File: src/rtl/path_replay_buffer.sv
// Path replay buffer: stacks node indices written during traceback and replays them source-first.
// Optional macro REPLAY_LOOP_EN: replay restarts from the source after each last beat while display_on stays high.
module path_replay_buffer #(
  parameter int NODE_W = 5,
  parameter int DEPTH  = 32,
  parameter int CNT_W  = 6
) (
  input  logic              clk,
  input  logic              sys_reset,
  input  logic              clr,
  input  logic              write_en,
  input  logic [NODE_W-1:0] index_in,
  input  logic              display_on,
  output logic              node_valid,
  input  logic              node_ready,
  output logic [NODE_W-1:0] node_idx,
  output logic              node_first,
  output logic              node_last,
  output logic [CNT_W-1:0]  path_len,
  output logic              overflow,
  output logic              replay_done,
  output logic              busy
);

  localparam int AW = CNT_W - 1;

  typedef enum logic [1:0] {IDLE, REPLAY, DONE} state_t;

  state_t            r_state, w_next;
  logic [NODE_W-1:0] r_mem [DEPTH];
  logic [CNT_W-1:0]  r_len;
  logic [AW-1:0]     r_rd;
  logic [NODE_W-1:0] r_last_wr;
  logic [NODE_W-1:0] r_idx;
  logic              r_overflow, r_valid, r_first, r_last, r_done, r_disp_q;

  logic              w_rise, w_fire, w_wr_ok, w_dup, w_full, w_accept, w_drop;
  logic [AW-1:0]     w_top, w_rd_dec;

  assign w_rise   = display_on & ~r_disp_q;
  assign w_fire   = r_valid & node_ready;
  assign w_wr_ok  = write_en & ~clr & (r_state != REPLAY);
  assign w_dup    = (r_len != '0) && (index_in == r_last_wr);
  assign w_full   = (r_len == CNT_W'(DEPTH));
  assign w_accept = w_wr_ok & ~w_dup & ~w_full;
  assign w_drop   = w_wr_ok & ~w_dup & w_full;
  assign w_top    = AW'(r_len - CNT_W'(1));
  assign w_rd_dec = r_rd - AW'(1);

  assign node_valid  = r_valid;
  assign node_idx    = r_idx;
  assign node_first  = r_first;
  assign node_last   = r_last;
  assign path_len    = r_len;
  assign overflow    = r_overflow;
  assign replay_done = r_done;
  assign busy        = (r_state == REPLAY);

  always_ff @(posedge clk or negedge sys_reset) begin
    if (!sys_reset) r_state <= IDLE;
    else            r_state <= w_next;
  end

  always_comb begin
    w_next = r_state;
    case (r_state)
      REPLAY: begin
        if (clr || !display_on)
          w_next = IDLE;
        else if (w_fire && r_rd == '0) begin
`ifdef REPLAY_LOOP_EN
          w_next = REPLAY;
`else
          w_next = DONE;
`endif
        end
      end
      default: begin
        if (clr)
          w_next = IDLE;
        else if (w_rise)
          w_next = (r_len != '0) ? REPLAY : DONE;
      end
    endcase
  end

  // Storage array carries no reset; path_len alone defines which entries are live.
  always_ff @(posedge clk) begin
    if (w_accept) r_mem[r_len[AW-1:0]] <= index_in;
  end

  always_ff @(posedge clk or negedge sys_reset) begin
    if (!sys_reset) begin
      r_len      <= '0;
      r_rd       <= '0;
      r_last_wr  <= '0;
      r_idx      <= '0;
      r_overflow <= 1'b0;
      r_valid    <= 1'b0;
      r_first    <= 1'b0;
      r_last     <= 1'b0;
      r_done     <= 1'b0;
      r_disp_q   <= 1'b0;
    end else begin
      r_disp_q <= display_on;
      r_done   <= 1'b0;
      if (clr) begin
        r_len      <= '0;
        r_overflow <= 1'b0;
        r_valid    <= 1'b0;
        r_first    <= 1'b0;
        r_last     <= 1'b0;
      end else begin
        if (w_accept) begin
          r_len     <= r_len + CNT_W'(1);
          r_last_wr <= index_in;
        end
        if (w_drop) r_overflow <= 1'b1;
        case (r_state)
          REPLAY: begin
            if (!display_on) begin
              r_valid <= 1'b0;
              r_first <= 1'b0;
              r_last  <= 1'b0;
            end else if (w_fire) begin
              if (r_rd == '0) begin
                r_done <= 1'b1;
`ifdef REPLAY_LOOP_EN
                r_rd    <= w_top;
                r_idx   <= r_mem[w_top];
                r_first <= 1'b1;
                r_last  <= (w_top == '0);
`else
                r_valid <= 1'b0;
                r_first <= 1'b0;
                r_last  <= 1'b0;
`endif
              end else begin
                r_rd    <= w_rd_dec;
                r_idx   <= r_mem[w_rd_dec];
                r_first <= 1'b0;
                r_last  <= (w_rd_dec == '0);
              end
            end
          end
          default: begin
            // Replay starts from the most recently written node, which is the source.
            if (w_rise) begin
              if (r_len != '0) begin
                r_rd    <= w_top;
                r_idx   <= r_mem[w_top];
                r_valid <= 1'b1;
                r_first <= 1'b1;
                r_last  <= (w_top == '0);
              end else begin
                r_done <= 1'b1;
              end
            end
          end
        endcase
      end
    end
  end

endmodule

File: config.mk
export PLATFORM = ihp-sg13g2
export DESIGN_NAME = path_replay_buffer
export DESIGN_NICKNAME = d
export VERILOG_FILES = /design/src/rtl/path_replay_buffer.sv
export SDC_FILE = /design/constraint.sdc
export NUM_CORES = 1
export LEC_CHECK = 0
export BUFFER_PORTS_ARGS = -buffer_cell sg13g2_buf_2
export CAP_MARGIN = 40
export CORE_MARGIN = 18
export CORE_UTILIZATION = 35
export CTS_CLUSTER_DIAMETER = 30
export DETAILED_ROUTE_END_ITERATION = 12
export SLEW_MARGIN = 40
export SYNTH_ARGS = -nofsm -noshare
export SYNTH_HDL_FRONTEND = slang
export SYNTH_SLANG_ARGS = --single-unit
File: constraint.sdc
create_clock -name clk -period 1.6 [get_ports clk]
set_clock_uncertainty 0.05 [all_clocks]
set_input_delay 0.16 -clock clk [delete_from_list [all_inputs] [get_ports clk]]
set_output_delay 0.16 -clock clk [all_outputs]
set_load 0.1 [all_outputs]
==> impl_metrics.env, run 1 <==
export IMPL_pwr_share_comb_pct=16.8
export IMPL_clk_pin_slew_ns=0.03
export IMPL_internal_power_mw=10.6
export IMPL_synth_comb_area_leader="multiplexers"
export IMPL_period_minus_slack_ns=1.62
export IMPL_cts_tree="built"
export IMPL_netlist_top_cells_count="mux2_1, dfrbpq_1, a22oi_1, buf_1, nor2_1"
export IMPL_wl_metal4_um=2860
export IMPL_grt_usage_pct=8.08
export IMPL_dieWidth_um=271
export IMPL_synth_simple_area_share_pct=8.98
export IMPL_run_status="finished, violations left"
export IMPL_p_leak_nw=2040
export IMPL_yosys_area_share_xor_xnor_pct=1.06
export IMPL_synth_compound_area_share_pct=13.5
export IMPL_antennaDiodeCount=0
export IMPL_ir_drop_mv=10.5
export IMPL_highest_layer="Metal4"
export IMPL_worst_setup_path_type="flop to flop"
export IMPL_antenna_found_initial=0
export IMPL_cts_buffers=49
export IMPL_maxSlewHeadroom_pct=88.0
export IMPL_violations="fanout limit, setup timing"
export IMPL_clk_latency_ns=0.38
export IMPL_drive_gt1_share_pct=15.6
export IMPL_area_growth_pct=22.7
export IMPL_wl_metal2_um=21800
export IMPL_end_kind="flop"
export IMPL_die_area_sq_um=73200
export IMPL_yosys_area_top_type="dfrbpq_1"
export IMPL_drcViolationCount=0
export IMPL_synth_mux_area_share_pct=23.4
export IMPL_htreeDepth=5
export IMPL_nets=1346
export IMPL_min_path_cells=4
export IMPL_cts_buffer_depth=3
export IMPL_gp_congestion=0.498
export IMPL_required_ns=1.79
export IMPL_taps=0
export IMPL_drv_cap=0
export IMPL_grt_first_pass_wirelength_um=67300
export IMPL_crit_arrival_ns=1.81
export IMPL_final_setup_tns_ns=-0.0225
export IMPL_stdcell_area_sq_um=23600
export IMPL_grt_start_max_net_pins=17
export IMPL_synth_ff_type="dfrbpq_1"
export IMPL_dp_hpwl_um=35200
export IMPL_wl_per_cell_um=34.0
export IMPL_synth_area_sq_um=19300
export IMPL_period_share_pct=101
export IMPL_cts_root_buffer="buf_8"
export IMPL_rr_worst_depth=9
export IMPL_fmax_mhz=616
export IMPL_yosys_warnings=1
export IMPL_synthTopCellsByArea="dfrbpq_1, mux2_1, a22oi_1"
export IMPL_avgSynthCellArea_sq_um=19.4
export IMPL_grt_overflow_total=0
export IMPL_io_pin_count=28
export IMPL_p_seq_share_pct=50.5
export IMPL_antenna_left=0
export IMPL_syn_inst=994
export IMPL_synthDistinctLibCells=40
export IMPL_cts_sinks=189
export IMPL_grt_pass1_vias=8962
export IMPL_power_density_nw_per_um2=579
export IMPL_placeableCoreArea_sq_um=54000
export IMPL_synth_most_common_cell="mux2_1"
export IMPL_placed_area_sq_um=21600
export IMPL_start_util_pct=35.7
export IMPL_first_pass_iters=5
export IMPL_rows=61
export IMPL_worstPathMaxFanout=8
export IMPL_io_buffers=27
export IMPL_wirelength_um=45500
export IMPL_yosysSeqAreaShare_pct=48.1
export IMPL_max_slew_worst_pin_slew_ns=0.301
export IMPL_pre_cts_slack_ns=-0.176
export IMPL_netlist_area_leader_share_pct=48.1
export IMPL_final_hold_violation_count=0
export IMPL_hp_class="input port to flop"
export IMPL_num_vias=8868
export IMPL_switching_share_pct=22.3
export IMPL_setup_viol=1
export IMPL_viasPerCell=6.63
export IMPL_dieHeight_um=271
export IMPL_clkPwrFrac_pct=32.8
export IMPL_synth_seq_cells=189
export IMPL_maxSlewViolCount=0
export IMPL_whs_ns=0.0578
export IMPL_rsz0062_at_grt="true"
export IMPL_metal3WireLength_um=20800
export IMPL_drv_fanout=1
export IMPL_first_iter_violations=577
export IMPL_power_switching_mw=3.05
export IMPL_finalWorstSetupSlack_ns=-0.0225
export IMPL_cp_start_kind="flop"
[cell type report]
class,instances,area (sq um)
Clock buffer,50,1510
Clock inverter,3,16.3
Fill cell,3185,30400
Inverter,13,78.0
Multi-Input combinational cell,689,9160
Sequential cell,189,9270
Tie cell,160,1160
Timing Repair Buffer,233,2440
[sequential cells by signal, summed over array words and instances (netlist names), 2 cells and up]
signal     cells
r_mem        160
path_len       6
node_idx       5
r_last_wr      5
r_rd           5
r_state        2
[per-layer routing]
layer,track usage (%),vias up
Metal1,-,4343
Metal5,0,-
Metal2,18.9,4128
Metal3,13.5,397
Metal4,0.393,0
[cells in the final DEF (no fill, tap or decap), drive strengths merged, types with 7 or more instances in the layout]
cell    netlist  final
nor2         74     74
nand2b        8      8
o21ai        57     57
a221oi       40     40
a21o         14     14
mux2        242    242
tiehi         1    160
xnor2        11     11
nand3        11     11
nor2b        14     14
or2           7      7
nand2        28     28
nor3         17     17
inv          13     16
dfrbpq      189    189
a21oi        50     50
a22oi        80     80
buf         102    281
and2          8      8
nor4          9      9
[cells by family after synthesis]
| kind of cell | Yosys count |
|---|---|
| multiplexers | 245 |
| AO/OA/AOI/OAI | 241 |
| flip-flops | 189 |
| AND/OR/NAND/NOR | 189 |
| buffers and inverters | 115 |
| XOR/XNOR | 14 |
| other | 1 |
[through the flow]
stage	utilization (%)	total power [mW]	cells
2_1_floorplan	-	8.30	1153
3_3_place_gp	40.1	9.11	1265
3_5_place_dp	40.1	9.13	1265
4_1_cts	43.1	13.6	1323
5_1_grt	43.8	14.1	1337
6_report	43.8	13.7	1337
[final timing paths]
| path | startpoint | endpoint | slack (ns) |
|---|---|---|---|
| min in group asynchronous | sys_reset | node_first | 0.29 |
| max reg2reg | path_len[1] | node_idx[3] | -0.02 |
| min reg2reg | node_first | node_first | 0.24 |
| max | path_len[1] | node_idx[3] | -0.02 |
| max in group asynchronous | sys_reset | node_idx[3] | 0.84 |
| min | node_ready | node_first | 0.06 |
[power by group through the flow]
| stage | Combinational [mW] | Clock [mW] | Sequential (mW) |
|---|---|---|---|
| floorplan | 1.29 | 0 | 7.01 |
| global placement | 2.16 | 0 | 6.95 |
| detailed placement | 2.18 | 0 | 6.95 |
| CTS | 2.21 | 4.52 | 6.90 |
| global route | 2.44 | 4.72 | 6.92 |
| finish | 2.30 | 4.48 | 6.90 |
[timing repair]
item | CTS | global route
setup buffers | 3 | 14
hold endpoints to repair | 5 | 0
hold buffers | 2 | 0
pin swaps | 2 | 21
gates resized for setup | 11 | 34
setup endpoints to repair | 18 | 100
[worst max-delay path: stages (launching register included)]
cell and delay [ns]:
dfrbpq_2 0.25, buf_8 0.12, buf_8 0.09, mux2_1 0.16, a221oi_1 0.18, a21oi_2 0.09
nor3_1 0.16, nor2_1 0.07, nor4_2 0.22, a21oi_1 0.10
No activity file was read; power rests on OpenSTA's default activity.
==> run 2, diff against run 1 <==
--- a/config.mk
+++ b/config.mk
@@ -5,6 +5,7 @@
 export SDC_FILE = /design/constraint.sdc
 export NUM_CORES = 1
 export LEC_CHECK = 0
+export ABC_AREA = 1
 export BUFFER_PORTS_ARGS = -buffer_cell sg13g2_buf_2
 export CAP_MARGIN = 40
 export CORE_MARGIN = 18
==> run 2 against run 1 <==
The run ends with fanout limit unresolved. Largest power group unchanged. Sequential power increased by 2%. Core utilization decreased by 0.64 points. Cell count increased by 50%. Setup slack improved by 0.086 ns. Wire length increased by 17%. Synthesized area increased by 9.1%. Critical path type unchanged. Clock power increased by 1%. Maximum frequency increased by 5.6%. Register-to-register slack improved by 0.09 ns. Highest routed layer is now Metal5.
==> impl_metrics.env, run 2 <==
export IMPL_end_kind="flop"
export IMPL_wirelength_um=53000
export IMPL_path_cells="nor3_2, nand3_1, buf_1, buf_1, buf_1, buf_1, nor2_1, inv_1, o21ai_1, dlygate4sd3_1"
export IMPL_wl_per_cell_um=26.5
export IMPL_yosys_warnings=1
export IMPL_netlist_top_cells_count="nand2_1, nand3_1, dfrbpq_1, nor2_1, o21ai_1"
export IMPL_start_util_pct=35.5
export IMPL_largest_reg_flops=160
export IMPL_avgSynthCellArea_sq_um=12.9
export IMPL_power_density_nw_per_um2=607
export IMPL_drv_fanout=1
export IMPL_fmax_mhz=651
export IMPL_worstPathMaxFanout=4
export IMPL_cp_start_kind="flop"
export IMPL_gp_congestion=0.510
export IMPL_cts_buffer_depth=3
export IMPL_setup_viol=0
export IMPL_worst_setup_path_type="flop to flop"
export IMPL_first_pass_iters=5
export IMPL_io_buffers=27
export IMPL_grt_pass1_vias=11348
export IMPL_htreeDepth=5
export IMPL_maxSlewHeadroom_pct=82.4
export IMPL_wl_metal4_um=3380
export IMPL_drv_cap=0
export IMPL_ir_drop_mv=23.6
export IMPL_synthDistinctLibCells=30
export IMPL_crit_arrival_ns=1.77
export IMPL_violations="fanout limit"
export IMPL_netlist_area_leader_share_pct=44.1
export IMPL_maxSlewViolCount=0
export IMPL_viasPerCell=5.81
export IMPL_hp_class="input port to flop"
export IMPL_antennaDiodeCount=0
export IMPL_taps=0
export IMPL_grt_first_pass_wirelength_um=79100
export IMPL_dieWidth_um=281
export IMPL_synth_seq_cells=189
export IMPL_p_leak_nw=2220
export IMPL_clk_latency_ns=0.40
export IMPL_worst_path_buf_inv=6
export IMPL_required_ns=1.83
export IMPL_synth_most_common_cell="nand2_1"
export IMPL_nets=2008
export IMPL_top_usage_layer="Metal2"
export IMPL_grtUsagemetal2_pct=20.2
export IMPL_grt_overflow_total=0
export IMPL_cts_tree="built"
export IMPL_synth_area_sq_um=21000
export IMPL_grt_start_max_net_pins=17
export IMPL_cts_buffers=49
export IMPL_drcViolationCount=0
export IMPL_dp_hpwl_um=41600
export IMPL_cts_sinks=189
export IMPL_area_growth_pct=21.3
export IMPL_placeableCoreArea_sq_um=59100
export IMPL_run_status="finished, violations left"
export IMPL_slowest_stage="dlygate4sd3_1"
export IMPL_finalWorstSetupSlack_ns=0.0632
export IMPL_regArea_sq_um=9270
export IMPL_multi_input_area_sq_um=10200
export IMPL_syn_inst=1632
export IMPL_final_hold_violation_count=0
export IMPL_yosysSeqAreaShare_pct=44.1
export IMPL_grt_usage_pct=8.68
export IMPL_synth_ff_type="dfrbpq_1"
export IMPL_path_delay_family="buffers and inverters"
export IMPL_critPathMostFrequentCell="buf_1"
export IMPL_pre_cts_slack_ns=-0.148
export IMPL_synthTopCellsByArea="dfrbpq_1, nand2_1, nand3_1"
export IMPL_num_vias=11622
export IMPL_antenna_left=0
export IMPL_first_iter_violations=748
export IMPL_max_stage_delay_ns=0.38
export IMPL_drive_gt1_share_pct=13.4
export IMPL_final_cell_mix="nand2_1, nand3_1, dfrbpq_1"
export IMPL_use_metal3_pct=14.7
export IMPL_mostFrequentLayoutCell="nand2_1"
export IMPL_wl_metal2_um=24900
export IMPL_nFillCells=3735
export IMPL_antenna_found_initial=0
export IMPL_period_share_pct=96.1
export IMPL_period_minus_slack_ns=1.54
export IMPL_die_area_sq_um=78900
export IMPL_rows=64
export IMPL_yosys_area_top_type="dfrbpq_1"
export IMPL_cts_root_buffer="buf_8"
export IMPL_dieHeight_um=281
export IMPL_rsz0062_at_grt="true"
export IMPL_max_slew_worst_pin_slew_ns=0.441
export IMPL_grt_util_metal4_pct=0.384
export IMPL_io_pin_count=28
export IMPL_metal3WireLength_um=24700
export IMPL_final_setup_tns_ns=0
export IMPL_clk_pin_slew_ns=0.03
[run 2: worst register-to-register path, stage by stage, from the launching register on]
cell and delay [ns]:
dfrbpq_2 0.21, nor3_2 0.11, nand3_1 0.11, buf_1 0.10, buf_1 0.07, buf_1 0.06, buf_1 0.07, nor2_1 0.12
inv_1 0.07, o21ai_1 0.08, dlygate4sd3_1 0.38
[run 2: repair_timing]
action / 4_1_cts / 5_1_grt
gates resized for setup: 13 / 96
hold endpoints to repair: 15 / 0
pin swaps: 1 / 10
setup buffers: 1 / 20
setup endpoints to repair: 66 / 108
hold buffers: 7 / 0
[run 2: cell families (layout without fill, tap and decap cells)]
group	Yosys count	in the layout	share of synthesized area [%]
simple gates	1090	1090	40.4
buf+inv	192	401	7.99
flops	189	189	44.1
compound gates	153	153	6.96
xor+xnor	7	7	0.484
other cells	1	160	0.0346
[run 2: layer usage]
metal | up-vias | share of wire, %
Metal1 | 5920 | -
Metal3 | 458 | 47
Metal5 | - | 0.11
Metal4 | 4 | 6.4
Metal2 | 5240 | 47
[run 2: layout make-up]
| class | instances | share of cell area, % |
|---|---|---|
| clock inverters | 3 | 0.0641 |
| multi-input cells | 1250 | 39.9 |
| clock buffers | 51 | 5.96 |
| inverters | 71 | 1.68 |
| flip-flops and latches | 189 | 36.4 |
| tie cells | 160 | 4.56 |
| repair buffers | 276 | 11.5 |
[run 2: worst paths after layout]
path	start	end	slack, ns	depth (start not counted)
worst max-delay path	path_len[2]	replay_done	0.06	10
worst min-delay path	index_in[4]	r_mem[16][4]	0.13	4
worst max register to register	path_len[2]	replay_done	0.06	10
worst min register to register	node_valid	node_valid	0.25	2
max in group asynchronous	sys_reset	r_rd[2]	0.68	4
min in group asynchronous	sys_reset	r_last_wr[1]	0.34	2
[run 2: where the power goes]
| part | total, mW | switching (mW) | internal [mW] |
|---|---|---|---|
| logic | 3.86 | 2.48 | 1.38 |
| registers | 7.07 | 0.205 | 6.87 |
| clock network | 4.53 | 1.53 | 2.99 |
[run 2: metrics by stage]
step / hold slack, ns / util (%) / power (mW) / std cells / area (sq um)
3_5_place_dp: 0.233 / 39.3 / 10.7 / 1919 / 23200
3_3_place_gp: 0.232 / 39.3 / 10.7 / 1919 / 23200
6_report: 0.135 / 43.1 / 15.5 / 2000 / 25500
5_1_grt: 0.0684 / 43.1 / 16.1 / 2000 / 25500
2_1_floorplan: 0.142 / - / 9.27 / 1791 / 22200
4_1_cts: 0.0879 / 42.2 / 15.3 / 1981 / 24900
==> run 3, diff against run 2 <==
==> constraint.sdc (replaced) <==
create_clock -name clk -period 1.8 [get_ports clk]
set_clock_uncertainty 0.05 [all_clocks]
set_input_delay 0.18 -clock clk [delete_from_list [all_inputs] [get_ports clk]]
set_output_delay 0.18 -clock clk [all_outputs]
set_load 0.1 [all_outputs]
==> run 3 against run 2 <==
The run still ends with fanout limit unresolved. Combinational power shrank 22%. Via count is 0.40% higher. Maximum frequency down 9.4%. Sequential share of layout area up 1.3 points. Non-clock buffer count shrank 41. First-iteration DRC count increased by 4.0%. Highest routed layer unchanged. Clock power is 11% lower. Final area is 3.4% lower. Flip-flop and latch count unchanged.
==> impl_metrics.env, run 3 (synthesis results as in run 2) <==
export IMPL_run_status="finished, violations left"
export IMPL_violations="fanout limit"
export IMPL_antenna_found_initial=0
export IMPL_max_slew_worst_pin_slew_ns=0.392
export IMPL_multi_input_area_sq_um=10100
export IMPL_power_density_nw_per_um2=542
export IMPL_period_share_pct=94.2
export IMPL_cts_sinks=189
export IMPL_wl_per_cell_um=27.5
export IMPL_regArea_sq_um=9260
export IMPL_worstHoldStart="write_en"
export IMPL_antenna_left=0
export IMPL_rows=64
export IMPL_r2r_end="node_idx[1]"
export IMPL_dieHeight_um=281
export IMPL_grt_first_pass_wirelength_um=81100
export IMPL_area_growth_pct=17.2
export IMPL_cts_buffers=49
export IMPL_grt_overflow_total=0
export IMPL_drv_cap=0
export IMPL_fmax_mhz=590
export IMPL_hold_end="r_mem[0][0]"
export IMPL_clk_pin_slew_ns=0.03
export IMPL_min_path_cells=4
export IMPL_mostFrequentLayoutCell="nand2_1"
export IMPL_worst_setup_path_type="flop to flop"
export IMPL_nets=1967
export IMPL_p_leak_nw=2260
export IMPL_cts_buffer_depth=3
export IMPL_drive_gt1_share_pct=8.38
export IMPL_largest_reg_flops=160
export IMPL_rsz0062_at_grt="true"
export IMPL_cts_root_buffer="buf_8"
export IMPL_wl_metal4_um=3990
export IMPL_worstPathMaxFanout=8
export IMPL_setup_viol=0
export IMPL_period_minus_slack_ns=1.70
export IMPL_maxSlewHeadroom_pct=84.4
export IMPL_io_pin_count=28
export IMPL_power_total_mw=13.3
export IMPL_die_area_sq_um=78900
export IMPL_crit_arrival_ns=1.91
export IMPL_final_setup_tns_ns=0
export IMPL_nFillCells=3731
export IMPL_pre_cts_slack_ns=-0.0204
export IMPL_final_cell_mix="nand2_1, nand3_1, dfrbpq_1"
export IMPL_gp_congestion=0.538
export IMPL_dieWidth_um=281
export IMPL_first_iter_violations=778
export IMPL_htreeDepth=5
export IMPL_drcViolationCount=0
export IMPL_finalWorstSetupSlack_ns=0.104
export IMPL_wl_metal2_um=24700
export IMPL_final_hold_violation_count=0
export IMPL_required_ns=2.01
export IMPL_grt_usage_pct=8.88
export IMPL_grt_pass1_vias=11274
export IMPL_end_kind="flop"
export IMPL_cp_start_kind="flop"
export IMPL_cts_tree="built"
export IMPL_wirelength_um=53800
export IMPL_grt_start_max_net_pins=17
export IMPL_rr_worst_depth=11
export IMPL_first_pass_iters=6
export IMPL_taps=0
export IMPL_clk_latency_ns=0.38
export IMPL_placeableCoreArea_sq_um=59100
export IMPL_start_util_pct=35.5
export IMPL_r2r_slack_ns=0.10
export IMPL_drv_fanout=1
export IMPL_maxSlewViolCount=0
export IMPL_metal3WireLength_um=25000
export IMPL_r2r_start="r_state[0]"
export IMPL_ir_drop_mv=21.1
export IMPL_dp_hpwl_um=42300
export IMPL_antennaDiodeCount=0
export IMPL_num_vias=11668
export IMPL_hp_class="input port to flop"
export IMPL_viasPerCell=5.96
export IMPL_io_buffers=27
-- run 3: worst max-delay path by stage --
stage           startpoint          end  depth (start not counted)
3_5_place_dp       r_rd[0]  node_idx[2]                         12
3_3_place_gp       r_rd[0]  node_idx[0]                         12
4_1_cts            r_rd[1]  node_idx[2]                         13
6_report        r_state[0]  node_idx[1]                         11
2_1_floorplan  path_len[0]  node_idx[1]                         13
5_1_grt            r_rd[0]  node_idx[3]                         14
-- run 3: layout make-up --
| type | instances | area share (%) |
|---|---|---|
| Multi-Input combinational cell | 1250 | 40.9 |
| Sequential cell | 189 | 37.6 |
| Timing Repair Buffer | 235 | 8.91 |
| Clock buffer | 49 | 6.11 |
| Tie cell | 160 | 4.72 |
| Inverter | 71 | 1.66 |
| Clock inverter | 3 | 0.0664 |
-- run 3: timing repair --
action                                  4_1_cts  5_1_grt
endpoints found under the setup margin        1       25
pin swaps                                     0        2
hold endpoints to repair                     15        0
gates resized for setup                       1       12
gates cloned                                  0        0
hold buffers                                  6        0
setup buffers                                 0        3
-- run 3: per-stage QoR --
stage	utilization [%]	cell area (sq um)	std cells	hold WS, ns
final	41.6	24600	1957	0.0259
after global routing	41.6	24600	1957	0.0134
after CTS	41.6	24600	1954	0.00735
after detailed placement	38.8	22900	1896	0.239
after global placement	38.8	22900	1895	0.233
after floorplan	-	22200	1791	0.162
-- run 3: worst max-delay path: stages (launching register included) --
cell and delay (ns):
dfrbpq_1 0.17, inv_1 0.05, nor2_1 0.09, buf_1 0.13, buf_1 0.17, inv_1 0.17, nand3b_1 0.08, a21oi_1 0.16
inv_1 0.19, buf_1 0.15, nand2b_1 0.08, nor2b_1 0.08
-- run 3: where the power goes --
group	total, mW	internal, mW	switching, mW
Sequential	6.29	6.10	0.186
Clock	4.03	2.64	1.38
Combinational	3.02	0.866	2.15
-- run 3: routing by layer --
| layer | global-route usage [%] | vias to the layer above | part of all wire, % |
|---|---|---|---|
| Metal2 | 20.9 | 5272 | 46 |
| Metal1 | - | 5836 | - |
| Metal3 | 14.9 | 537 | 46 |
| Metal5 | 0 | - | 0.36 |
| Metal4 | 0.395 | 23 | 7.4 |
